$ cat src/rtl/clk_div_monitor.sv
// rtl/clk_div_monitor.sv - clock divider ratio monitor: edge sync, period measure, lock and fault
module clk_div_monitor #(
  parameter int SYNC_STAGES = 2,
  parameter int TOL         = 1,
  parameter int LOCK_CNT    = 4
) (
  input  logic        clk32M768,
  input  logic        rst_n,
  input  logic        clk_in,
  input  logic [3:0]  sel,
  input  logic        fault_clr,
  output logic        rise_pulse,
  output logic        fall_pulse,
  output logic [16:0] period,
  output logic        period_valid,
  output logic        locked,
  output logic        fault
);

  typedef enum logic {IDLE, MEAS} state_e;

  localparam logic signed [17:0] TOL_S  = 18'(TOL);
  localparam logic [3:0]         LOCK_V = 4'(LOCK_CNT);

  logic [1:0]             rst_sync_q;
  logic                   rst_ok;
  logic [SYNC_STAGES-1:0] sync_q, sync_d;
  logic                   hist_q, hist_d;
  logic                   rise_q, rise_d;
  logic                   fall_q, fall_d;
  logic [3:0]             sel_c, sel_q, sel_d;
  logic                   sel_chg;
  state_e                 state_q, state_d;
  logic [16:0]            cnt_q, cnt_d;
  logic [16:0]            period_q, period_d;
  logic [16:0]            exp_w, tmo_m1;
  logic                   pv_q, pv_d;
  logic [3:0]             good_q, good_d;
  logic                   locked_q, locked_d;
  logic                   fault_q, fault_d, fault_set;
  logic signed [17:0]     diff;
  logic                   in_tol;

  // Assertion is immediate; release reaches the rest of the logic two edges later.
  always_ff @(posedge clk32M768 or negedge rst_n) begin
    if (!rst_n) rst_sync_q <= 2'b00;
    else        rst_sync_q <= {rst_sync_q[0], 1'b1};
  end
  assign rst_ok = rst_sync_q[1];

  assign sel_c   = (sel > 4'd14) ? 4'd14 : sel;
  assign sel_chg = (sel_c != sel_q);
  assign exp_w   = 17'd1 << (sel_q + 4'd1);
  assign tmo_m1  = (exp_w << 1) - 17'd1;
  assign diff    = $signed({1'b0, cnt_q}) + 18'sd1 - $signed({1'b0, exp_w});
  assign in_tol  = (diff <= TOL_S) && (diff >= -TOL_S);

  always_comb begin
    sync_d    = {sync_q[SYNC_STAGES-2:0], clk_in};
    hist_d    = sync_q[SYNC_STAGES-1];
    rise_d    = sync_q[SYNC_STAGES-1] & ~hist_q;
    fall_d    = ~sync_q[SYNC_STAGES-1] & hist_q;
    sel_d     = sel_c;
    state_d   = state_q;
    cnt_d     = cnt_q + 17'd1;
    period_d  = period_q;
    pv_d      = 1'b0;
    good_d    = good_q;
    fault_set = 1'b0;

    // Ratio change outranks an edge arriving in the same cycle.
    if (sel_chg) begin
      state_d = IDLE;
      cnt_d   = '0;
      good_d  = '0;
    end else if (rise_q) begin
      state_d = MEAS;
      cnt_d   = '0;
      if (state_q == MEAS) begin
        period_d = cnt_q + 17'd1;
        pv_d     = 1'b1;
        if (in_tol) begin
          if (good_q != LOCK_V) good_d = good_q + 4'd1;
        end else begin
          good_d    = '0;
          fault_set = 1'b1;
        end
      end
    end else if (cnt_q >= tmo_m1) begin
      state_d   = IDLE;
      cnt_d     = '0;
      good_d    = '0;
      fault_set = 1'b1;
    end

    fault_d = fault_q;
    if (fault_clr) fault_d = 1'b0;
    if (fault_set) fault_d = 1'b1;
    locked_d = (good_d == LOCK_V);

    if (!rst_ok) begin
      sync_d   = '0;
      hist_d   = 1'b0;
      rise_d   = 1'b0;
      fall_d   = 1'b0;
      sel_d    = '0;
      state_d  = IDLE;
      cnt_d    = '0;
      period_d = '0;
      pv_d     = 1'b0;
      good_d   = '0;
      locked_d = 1'b0;
      fault_d  = 1'b0;
    end
  end

  always_ff @(posedge clk32M768 or negedge rst_n) begin
    if (!rst_n) begin
      sync_q   <= '0;
      hist_q   <= 1'b0;
      rise_q   <= 1'b0;
      fall_q   <= 1'b0;
      sel_q    <= '0;
      state_q  <= IDLE;
      cnt_q    <= '0;
      period_q <= '0;
      pv_q     <= 1'b0;
      good_q   <= '0;
      locked_q <= 1'b0;
      fault_q  <= 1'b0;
    end else begin
      sync_q   <= sync_d;
      hist_q   <= hist_d;
      rise_q   <= rise_d;
      fall_q   <= fall_d;
      sel_q    <= sel_d;
      state_q  <= state_d;
      cnt_q    <= cnt_d;
      period_q <= period_d;
      pv_q     <= pv_d;
      good_q   <= good_d;
      locked_q <= locked_d;
      fault_q  <= fault_d;
    end
  end

  assign rise_pulse   = rise_q;
  assign fall_pulse   = fall_q;
  assign period       = period_q;
  assign period_valid = pv_q;
  assign locked       = locked_q;
  assign fault        = fault_q;

endmodule

$ cat config.mk
export PLATFORM = ihp-sg13g2
export DESIGN_NAME = clk_div_monitor
export DESIGN_NICKNAME = d
export VERILOG_FILES = /design/src/rtl/clk_div_monitor.sv
export SDC_FILE = /design/constraint.sdc
export NUM_CORES = 1
export LEC_CHECK = 0
export BUFFER_PORTS_ARGS = -buffer_cell sg13g2_buf_2
export CORE_MARGIN = 30
export CORE_UTILIZATION = 50
export DETAILED_ROUTE_END_ITERATION = 6
export MAX_ROUTING_LAYER = Metal4
export PLACE_DENSITY = 0.76
export SYNTH_ARGS = -nofsm -noshare
export SYNTH_HDL_FRONTEND = slang
export SYNTH_SLANG_ARGS = --single-unit
export TNS_END_PERCENT = 1
$ cat constraint.sdc
create_clock -name clk32M768 -period 5 [get_ports clk32M768]
set_input_delay 1.5 -clock clk32M768 [delete_from_list [all_inputs] [get_ports clk32M768]]
set_output_delay 1.5 -clock clk32M768 [all_outputs]
set_load 0.01 [all_outputs]
# Word-level counts from Yosys, hierarchy flattened
# Cells that the tools add are included.
classes:
  addsub: 6
  order_cmp: 4
  n_eq_ne: 8
  shift: 1
  mux: 38
  bitwise_logic: 4
  n_reduce_logical: 2
ops:
  columns: ["operator", "n"]
  rows:
  - ["$mux W17", 8]
  - ["$mux W4", 9]
  - ["$mux W1", 20]
  - ["$add A17 B1 Y18 const B", 1]
  - ["$ge A18 B1 Y1 const B", 1]
  - ["$le A18 B2 Y1 const B", 1]
  - ["$sub A18 B18 Y18", 1]
  - ["$add A17 B1 Y17 const B", 1]
  - ["$ge A17 B17 Y1", 1]
  - ["$shl A1 B4 Y17 const A", 1]
  - ["$sub A17 B1 Y17 const B", 1]
  - ["$add A4 B1 Y4 const B", 2]
  - ["$eq A4 B3 Y1 const B", 1]
  - ["$gt A4 B4 Y1 const B", 1]
  - ["$ne A2 B1 Y1 const B", 2]
  - ["$ne A4 B1 Y1 const B", 1]
  - ["$ne A4 B3 Y1 const B", 1]
  - ["$ne A4 B4 Y1", 1]
  - ["$ne A3 B2 Y1 const B", 1]
  - ["$reduce_and A3 Y1", 1]
  - ["$and A1 B1 Y1", 2]
  - ["$mux W2", 1]
  - ["$ne A2 B2 Y1 const B", 1]
  - ["$not A1 Y1", 2]
  - ["$logic_and A1 B1 Y1", 1]
word_totals:
  ff_bits: 53
  in_bits: 8
  out_inout_bits: 22
  word_cells: 76

# Longest topological paths before layout
# Gate-level depths: netlist of the first run.
depth:
  word_depth: 11
  mapped_depth: 17
  mapped_depth_nobuf: 12

# Worst setup path before layout of the first run
# Ideal clock, no wire load.
synth_timing:
  path_type: "input port to flip-flop"
  from: "input sel[2]"
  to: "register period_q[14] (netlist: period[14])"
  setup_time_ps: 117
  arrival_ps: 2648
  required_time_ps: 4883
  setup_slack_ps: 2235
  cell_stages: 11
  n_path_buf: 2
  cell_sequence: "nand3_1 > nand2_1 > xnor2_1 > nor4_1 > inv_1 > nor2_1 > nand2_1 > buf_1 > buf_1 > o21ai_1 > and2_1"
synth_between:
  elab_chain_cells: 5
synth_lines:
  columns: ["item", "line_no", "rtl"]
  rows:
  - ["start, declared", "10", "input logic [3:0] sel,"]
  - ["$gt A4 B4 Y1", "51", "assign sel_c = (sel > 4'd14) ? 4'd14 : sel;"]
  - ["$mux W4 *", "51", null]
  - ["$ne A4 B4 Y1 *", "52", "assign sel_chg = (sel_c != sel_q);"]
  - ["$ne A2 B2 Y1 (no source line) *", null, null]
  - ["$reduce_and A3 Y1 (no source line) *", null, null]
  - ["end signal, assigned", "139", "period_q <= period_d;"]
  - ["end, declared", "35", "logic [16:0] period_q, period_d;"]
# Mark *: on every way between the ends. The rest lies on a longest branch, timed or not.
# A chain may end at the register's enable or synchronous reset.

# Worst setup path after layout of the first run
layout_timing:
  from: "input sel[2]"
  to: "register period_q[4] (netlist: period[4])"
# The elaborated chain is that of the path after synthesis.

==> results of run 1 <==
==> worst min-delay path by stage <==
stage | endpoint | slack [ns] | depth (start not counted)
after global routing | rst_sync_q[1]$_DFF_PN0_ | 0.21 | 0
final | rst_sync_q[1]$_DFF_PN0_ | 0.20 | 0
after detailed placement | rst_sync_q[1]$_DFF_PN0_ | 0.19 | 0
after floorplan | rst_sync_q[1]$_DFF_PN0_ | 0.18 | 0
after CTS | rst_sync_q[1]$_DFF_PN0_ | 0.21 | 0
after global placement | rst_sync_q[1]$_DFF_PN0_ | 0.19 | 0
==> layout make-up <==
cell class | count | area, um2 | area share, %
multi-input combinational | 580 | 5760 | 61.3
sequential | 52 | 2550 | 27.1
timing repair buffer | 99 | 771 | 8.21
inverter | 28 | 154 | 1.64
clock buffer | 9 | 131 | 1.39
clock inverter | 4 | 21.8 | 0.232
tie | 1 | 7.26 | 0.0773
==> state kept, by name (all words and copies together), names as in the netlist <==
register,cells
cnt_q,16
fall_pulse,1
fault,1
good_q,4
hist_q,1
locked,1
period,17
period_valid,1
rise_pulse,1
rst_sync_q,2
sel_q,4
state_q,1
sync_q,2
==> cells in the final DEF (no fill, tap or decap), types with 23 or more instances in the layout <==
| cell | netlist | final |
|---|---|---|
| nor2b_1 | 24 | 24 |
| buf_2 | 13 | 29 |
| and2_1 | 25 | 25 |
| nand3_1 | 23 | 23 |
| dfrbpq_1 | 52 | 52 |
| o21ai_1 | 78 | 78 |
| nor3_1 | 29 | 29 |
| buf_1 | 45 | 70 |
| a21oi_1 | 59 | 59 |
| inv_1 | 27 | 31 |
| nand2_1 | 40 | 40 |
| nor2_1 | 96 | 96 |
| xnor2_1 | 40 | 40 |
==> power breakdown <==
part,total (mW),internal (mW),switching [mW]
Sequential,0.566,0.564,0.00248
Clock,0.151,0.0687,0.0818
Combinational,0.109,0.0398,0.0694
Total,0.826,0.672,0.154
==> stage by stage <==
| step | util, % | hold WS [ns] |
|---|---|---|
| 3_5_place_dp | 51.8 | 0.190 |
| 3_3_place_gp | 51.8 | 0.186 |
| 6_report | 52.6 | 0.204 |
| 5_1_grt | 52.6 | 0.214 |
| 4_1_cts | 52.6 | 0.206 |
| 2_1_floorplan | - | 0.184 |
==> worst max-delay path, delay by kind of cell <==
family	cells	cell delay [ns]
AND/OR/NAND/NOR	7	1.01
XOR/XNOR	1	0.08
AO/OA/AOI/OAI	1	0.04
buffers and inverters	6	0.93
==> cell families (layout without fill, tap and decap cells) <==
family / count (synthesis) / count (layout) / synth area share, %
mux: 10 / 10 / 1.99
simple gates: 334 / 334 / 32.7
flops: 52 / 52 / 27.9
xor+xnor: 47 / 47 / 7.47
other cells: 1 / 1 / 0.0794
compound gates: 189 / 189 / 20.8
buf+inv: 96 / 140 / 9.01
==> per-layer routing <==
layer / global-route usage [%] / up-vias / part of all wire (%) / routed length, um
Metal2: 17.0 / 2411 / 49 / 9500
Metal1: - / 2642 / - / -
Metal3: 10.2 / 244 / 44 / 8590
Metal4: 0.0914 / 0 / 6.7 / 1310
Metal5: - / - / 0 / 0
==> flow_summary.yaml, run 1 <==
drt:
  drc: 0
  first_pass_iters: 5
  vias_per_cell: 6.85
  first_iter_violations: 399
  vias: 5297
  ant_nets: 0
  routed_wl_mm: 19.4
  routedWlPerCell_um: 25.1
setup_path:
  critPathLaunchType: "input port"
  reg2reg_depth: 15
  crit_arrival_ns: 3.55
  max_stage_delay_ns: 0.29
  cp_common_cell: "buf_1"
  cp_max_fo: 8
  critPathSlowestCell: "nor4_1"
  cp_cell_sequence: "buf_2 -> nand3_1 -> nand2_1 -> xnor2_1 -> nor4_1 -> inv_1 -> nor2_1 -> nand2_1 -> buf_1 -> buf_1 -> buf_1 -> buf_1 -> nor2_1 -> a21oi_1 -> nor2_1"
  required_ns: 5.10
  end_kind: "flop"
  reg2reg_from: "sel_q[3]$_DFF_PN0_"
  cp-endpoint: "period[4]$_DFFE_PN0P_"
  critPathKind: "input port to flop"
  r2r-end: "locked$_DFF_PN0_"
  worst-r2r-setup-slack_ns: 1.80
  critPathLaunch: "sel[2]"
synthesis:
  synth.largest_area_cell: "dfrbpq_1"
  ys_seq_elements: 52
  synthTopCellsByArea: "dfrbpq_1, o21ai_1, nor2_1"
  synth.most_common_cell: "nor2_1"
  syn-cell-area_mm2: 0.00914
  syn_avg_cell_area_um2: 12.5
  synth_flop_cell: "dfrbpq_1"
  ys_top_cells_by_count: "nor2_1, o21ai_1, a21oi_1, dfrbpq_1, buf_1"
  syn_inst: 729
  ys_types: 37
  seq_area_frac_synth_pct: 27.9
  syn_nets: 737
  yosysWarnings: 1
  netlist.area_leader.share_pct: 27.9
status:
  status: "complete, no violations"
clock_tree:
  htreeDepth: 3
  cts_made_buffers: 9
  cts_tree: "built"
  cts_sinks: 52
  cts_setup_buffers: 0
  cts.repair.resized: 0
  hold_buffers: 0
  clk_pin_slew_ns: 0.05
  insertion_delay_ns: 0.23
  cts.path.max_buffers: 2
  cts_root_buf: "buf_4"
pwr:
  leakage_nw: 555
  power.density_mw_per_mm2: 88.0
  ir_worst_vdd_v: 0.00219
  p_total_uw: 826
cells_and_area:
  n_antenna_cell: 0
  final_cells: 773
  nets: 779
  drive_above_1_share_pct: 6.21
  area_delta_synth_final_pct: 2.78
  fin_area_mm2: 0.00939
  fillerInstances: 1086
run:
  max_cap_violations: 0
floorplan:
  tapCellCount: 0
  start_util_pct: 51.2
  die_height_um: 195
  rows: 35
  die_area_mm2: 0.0381
  io_pins: 30
  design.core.area_mm2: 0.0178
  die_w_um: 195
timing:
  min_period_over_period_pct: 69.0
  fin_tns_setup_ns: 0
  drv_fanout: 0
  fin_ws_ns: 1.55
  worst_pin_slew_ns: 0.382
  fmax_mhz: 290
  rsz0062_at_grt: "false"
  finalSetupViolations: 0
  slew_headroom_pct: 84.7
  min_period_ns: 3.45
  slew_viol_final: 0
  hold_viol_final: 0
  skew_ns: 0.00521
placement:
  io_buffers: 29
  placed_cells: 760
  dp_hpwl_mm: 16.0
  place_area_mm2: 0.00924
  gp_congestion: 0.614
  place_ws_ns: 1.31
worst_hold_path:
  worstHoldStart: "rst_sync_q[0]$_DFF_PN0_"
  hold_path.class: "flop to flop"
global_routing:
  antenna_found_initial: 0
  grt_util_all_layers_pct: 9.20
  gr-total-overflow: 0
  grt_pass1_vias: 5108
  grt_pass1_wl_mm: 31.4
  grt_max_degree: 9
(Power assumes the default switching activity.)
==> run 2, diff against run 1 <==
--- a/config.mk
+++ b/config.mk
@@ -10,7 +10,7 @@
 export CORE_UTILIZATION = 50
 export DETAILED_ROUTE_END_ITERATION = 6
 export MAX_ROUTING_LAYER = Metal4
-export PLACE_DENSITY = 0.76
+export PLACE_DENSITY = 0.78
 export SYNTH_ARGS = -nofsm -noshare
 export SYNTH_HDL_FRONTEND = slang
 export SYNTH_SLANG_ARGS = --single-unit
==> constraint.sdc (replaced) <==
create_clock -name clk32M768 -period 2.8 [get_ports clk32M768]
set_input_delay 0.84 -clock clk32M768 [delete_from_list [all_inputs] [get_ports clk32M768]]
set_output_delay 0.84 -clock clk32M768 [all_outputs]
set_load 0.01 [all_outputs]
==> run 2 against run 1 <==
Count of clock-buffer cells in the layout stayed put. Die area stayed put. Core utilization is 2.3 points higher. Non-clock buffer count is 49 higher. First-iteration DRC count is 16% higher.
==> flow_summary.yaml, run 2 (synthesis results as in run 1) <==
clock_tree:
  cts.path.max_buffers: 2
  cts_sinks: 52
  insertion_delay_ns: 0.23
  htreeDepth: 3
  hold_buffers: 0
  cts_tree: "built"
  clk_pin_slew_ns: 0.05
  cts_root_buf: "buf_4"
  cts_made_buffers: 9
worst_hold_path:
  hold_path_end: "rst_sync_q[1]$_DFF_PN0_"
  hold_path.class: "flop to flop"
  worstHoldStart: "rst_sync_q[0]$_DFF_PN0_"
  min_path_cells: 0
floorplan:
  tapCellCount: 0
  rows: 35
  io_pins: 30
  die_w_um: 195
  start_util_pct: 51.2
  design.core.area_mm2: 0.0178
  die_area_mm2: 0.0381
  die_height_um: 195
drt:
  routed_wl_mm: 20.6
  ant_nets: 0
  vias: 5561
  drc: 0
  routedWlPerCell_um: 25.1
  vias_per_cell: 6.77
  first_iter_violations: 461
  first_pass_iters: 5
timing:
  drv_fanout: 0
  hold_viol_final: 0
  fmax_mhz: 381
  min_period_over_period_pct: 93.7
  fin_tns_setup_ns: 0
  worst_pin_slew_ns: 0.329
  finalSetupViolations: 0
  slew_viol_final: 0
  slew_headroom_pct: 86.9
  min_period_ns: 2.62
  skew_ns: 0.00399
global_routing:
  antenna_found_initial: 0
  grt_pass1_wl_mm: 32.8
  grt_max_degree: 9
  gr-total-overflow: 0
  grt_util_all_layers_pct: 9.70
  grt_pass1_vias: 5250
cells_and_area:
  final_cells: 822
  largest_reg_flops: 17
  layout_commonest_cell: "buf_1"
  area_delta_synth_final_pct: 7.35
  drive_above_1_share_pct: 7.91
  fin_area_mm2: 0.00981
  fillerInstances: 1059
  nets: 828
  multi_input_area_mm2: 0.00577
  most-common-layout-cells: "buf_1, nor2_1, o21ai_1"
  seq_area_mm2: 0.00255
  n_antenna_cell: 0
  final_core_util_pct: 55.0
pwr:
  leakage_nw: 536
  ir_worst_vdd_v: 0.00536
  power.density_mw_per_mm2: 153
setup_path:
  worst-r2r-setup-slack_ns: 0.18
  cp_cell_sequence: "buf_8 -> buf_1 -> nor2b_1 -> a21oi_1 -> or3_1 -> or2_1 -> nor3_1 -> mux2_1 -> nand4_1 -> o21ai_1 -> nor4_2 -> and4_2 -> o21ai_1 -> a221oi_1"
  crit_arrival_ns: 2.71
  end_kind: "flop"
  r2r-end: "locked$_DFF_PN0_"
  cp_max_fo: 8
  max_stage_delay_ns: 0.29
  reg2reg_depth: 14
  cp_common_cell: "o21ai_1"
  required_ns: 2.89
  reg2reg_from: "sel_q[3]$_DFF_PN0_"
  critPathKind: "flop to flop"
  critPathSlowestCell: "nor2b_1"
  critPathLaunchType: "flop"
placement:
  io_buffers: 29
  placed_cells: 802
  place_area_mm2: 0.00959
  dp_hpwl_mm: 16.8
  gp_congestion: 0.645
status:
  status: "complete, no violations"
run:
  max_cap_violations: 0
-- run 2: what timing repair did --
action / CTS / global route
setup buffers: 0 / 7
resized for setup: 0 / 5
endpoints found under the setup margin: 0 / 8
-- run 2: area by class of cell --
| class | count | share of cell area (%) |
|---|---|---|
| tie cells | 1 | 0.0740 |
| multi-input cells | 580 | 58.8 |
| repair buffers | 148 | 12.0 |
| inverters | 28 | 1.57 |
| clock buffers | 9 | 1.33 |
| flip-flops and latches | 52 | 26.0 |
| clock inverters | 4 | 0.222 |
-- run 2: stage by stage --
| step | total power [mW] | setup WS, ns | hold WS (ns) |
|---|---|---|---|
| 3_5_place_dp | 1.23 | 0.162 | 0.187 |
| 4_1_cts | 1.50 | 0.138 | 0.203 |
| 5_1_grt | 1.55 | -0.0116 | 0.214 |
| 3_3_place_gp | 1.22 | 0.266 | 0.186 |
| 2_1_floorplan | 1.17 | 0.586 | 0.184 |
| 6_report | 1.50 | 0.176 | 0.200 |
-- run 2: power by group --
| group | switching [mW] | internal, mW |
|---|---|---|
| sequential | 0.00509 | 1.01 |
| clock | 0.156 | 0.123 |
| combinational | 0.128 | 0.0815 |
| total | 0.289 | 1.21 |
-- run 2: layer usage --
| metal | up-vias | track usage (%) | wire [um] |
|---|---|---|---|
| Metal5 | - | - | 0 |
| Metal4 | 0 | 0.217 | 1710 |
| Metal3 | 281 | 10.7 | 8950 |
| Metal2 | 2529 | 17.9 | 9970 |
| Metal1 | 2751 | - | - |
-- run 2: worst max path at each step --
stage          depth (start not counted)  slack, ns               end               start
5_1_grt                               14      -0.01  locked$_DFF_PN0_  sel_q[0]$_DFF_PN0_
6_report                              14       0.18  locked$_DFF_PN0_  sel_q[3]$_DFF_PN0_
3_5_place_dp                          14       0.16  locked$_DFF_PN0_  sel_q[1]$_DFF_PN0_
4_1_cts                               14       0.14  locked$_DFF_PN0_  sel_q[1]$_DFF_PN0_
3_3_place_gp                          14       0.27  locked$_DFF_PN0_  sel_q[1]$_DFF_PN0_
2_1_floorplan                         15       0.59  locked$_DFF_PN0_  sel_q[2]$_DFF_PN0_
-- run 2: critical path, delay by kind of cell, from the launching register on --
family / cells / cell delay [ns]
AO/OA/AOI/OAI: 4 / 0.43
buffers and inverters: 2 / 0.23
flip-flops: 1 / 0.26
multiplexers: 1 / 0.22
AND/OR/NAND/NOR: 7 / 1.34
==> run 3, diff against run 2 <==
--- a/config.mk
+++ b/config.mk
@@ -7,10 +7,10 @@
 export LEC_CHECK = 0
 export BUFFER_PORTS_ARGS = -buffer_cell sg13g2_buf_2
 export CORE_MARGIN = 30
-export CORE_UTILIZATION = 50
+export CORE_UTILIZATION = 45
 export DETAILED_ROUTE_END_ITERATION = 6
 export MAX_ROUTING_LAYER = Metal4
-export PLACE_DENSITY = 0.78
+export PLACE_DENSITY = 0.72
 export SYNTH_ARGS = -nofsm -noshare
 export SYNTH_HDL_FRONTEND = slang
 export SYNTH_SLANG_ARGS = --single-unit
==> run 3 against run 2 <==
Critical endpoint is now good_q[3]$_DFF_PN0_. Final cell count is the same. First-iteration DRC count shrank 11%. Clock power grew 51%. Highest routed layer unchanged.
==> flow_summary.yaml, run 3 (synthesis results as in run 1) <==
cells_and_area:
  drive_above_1_share_pct: 8.03
  fillerInstances: 1215
  final_cells: 822
  area_delta_synth_final_pct: 8.44
  largest_reg_flops: 17
  layout_commonest_cell: "buf_1"
  nets: 828
  most-common-layout-cells: "buf_1, nor2_1, o21ai_1"
  n_antenna_cell: 0
timing:
  drv_fanout: 0
  worst_pin_slew_ns: 0.391
  min_period_over_period_pct: 94.4
  fmax_mhz: 378
  slew_headroom_pct: 84.4
  slew_viol_final: 0
  min_period_ns: 2.64
  fin_ws_ns: 0.156
  hold_viol_final: 0
  finalSetupViolations: 0
  skew_ns: 0.00372
pwr:
  power.density_mw_per_mm2: 167
  p_total_mw: 1.65
  ir_worst_vdd_v: 0.00261
  leakage_nw: 658
placement:
  placed_cells: 800
  place_ws_ns: 0.192
  io_buffers: 29
  gp_congestion: 0.640
  dp_hpwl_mm: 17.6
clock_tree:
  clk_pin_slew_ns: 0.03
  cts_tree: "built"
  cts_sinks: 52
  cts.path.max_buffers: 2
  cts_made_buffers: 9
  cts_root_buf: "buf_8"
  insertion_delay_ns: 0.17
  htreeDepth: 3
drt:
  routedWlPerCell_um: 26.3
  first_iter_violations: 412
  ant_nets: 0
  drc: 0
  first_pass_iters: 5
  vias_per_cell: 6.91
  vias: 5678
  routed_wl_mm: 21.6
setup_path:
  cp_max_fo: 8
  reg2reg_depth: 16
  critPathLaunchType: "flop"
  reg2reg_from: "sel_q[1]$_DFF_PN0_"
  worst-r2r-setup-slack_ns: 0.16
  r2r-end: "good_q[3]$_DFF_PN0_"
  critPathKind: "flop to flop"
  critPathLaunch: "sel_q[1]$_DFF_PN0_"
  crit_arrival_ns: 2.70
  end_kind: "flop"
  required_ns: 2.86
global_routing:
  grt_pass1_wl_mm: 33.8
  antenna_found_initial: 0
  grt_max_degree: 9
  grt_util_all_layers_pct: 9.38
  grt_pass1_vias: 5361
  gr-total-overflow: 0
worst_hold_path:
  min_path_cells: 0
  hold_path_end: "rst_sync_q[1]$_DFF_PN0_"
  worstHoldStart: "rst_sync_q[0]$_DFF_PN0_"
  hold_path.class: "flop to flop"
floorplan:
  rows: 37
  die_area_mm2: 0.0410
  start_util_pct: 46.0
  tapCellCount: 0
  die_w_um: 203
  io_pins: 30
  design.core.area_mm2: 0.0199
  die_height_um: 203
status:
  status: "complete, no violations"
run:
  max_cap_violations: 0
## run 3: cell types whose count changed in the layout (fill, tap and decap cells not counted), moves of 3 or more
cell / delta
buf_1: +3
buf_8: +8
buf_4: -8
nand2b_2: +3
buf_2: -3
nand2b_1: -3
## run 3: worst max path at each step
stage          slack [ns]                  end
2_1_floorplan        0.59     locked$_DFF_PN0_
3_3_place_gp         0.23     locked$_DFF_PN0_
3_5_place_dp         0.19     locked$_DFF_PN0_
4_1_cts              0.17     locked$_DFF_PN0_
5_1_grt             -0.04  good_q[3]$_DFF_PN0_
6_report             0.16  good_q[3]$_DFF_PN0_
## run 3: repair_timing
action | in CTS | in global routing
resized for setup | 0 | 8
setup endpoints to repair | 0 | 12
setup buffers | 0 | 9
hold buffers | 0 | 0
## run 3: per-stage QoR
| step | instance area (um2) | hold slack, ns | utilization [%] | setup TNS (ns) |
|---|---|---|---|---|
| 4_1_cts | 9800 | 0.193 | 49.3 | 0 |
| 3_5_place_dp | 9560 | 0.185 | 48.1 | 0 |
| 5_1_grt | 9910 | 0.198 | 49.9 | -0.0663 |
| 2_1_floorplan | 9140 | 0.184 | - | 0 |
| 6_report | 9910 | 0.193 | 49.9 | 0 |
| 3_3_place_gp | 9560 | 0.184 | 48.1 | 0 |
## run 3: area by class of cell
cell class / count / area [um2] / share of cell area, %
multi-input cells: 580 / 5800 / 58.5
flip-flops and latches: 52 / 2550 / 25.7
repair buffers: 148 / 1170 / 11.8
clock buffers: 9 / 212 / 2.14
inverters: 28 / 154 / 1.56
clock inverters: 4 / 21.8 / 0.220
tie cells: 1 / 7.26 / 0.0732
## run 3: power by group
| part | switching (mW) | internal, mW |
|---|---|---|
| clock network | 0.181 | 0.241 |
| logic | 0.132 | 0.0820 |
| registers | 0.00499 | 1.01 |
| total | 0.318 | 1.33 |
## run 3: routing by layer
layer   part of all wire, %  wire length [um]  global-route usage [%]
Metal2                   47             10200                    17.0
Metal3                   44              9480                    10.5
Metal4                  9.0              1940                   0.391
Metal5                    0                 0                       -
## run 3: critical path, stage by stage, from the launching register on
cell and delay, ns:
dfrbpq_1 0.26, buf_8 0.12, buf_1 0.15, nand3b_1 0.16, a21o_1 0.14, a221oi_1 0.21, nor3_2 0.14, nor3_1 0.13
a221oi_1 0.16, buf_1 0.11, o21ai_1 0.11, nand4_1 0.18, nor4_2 0.17, buf_1 0.12, a21oi_1 0.11, a22oi_1 0.15
or2_1 0.10
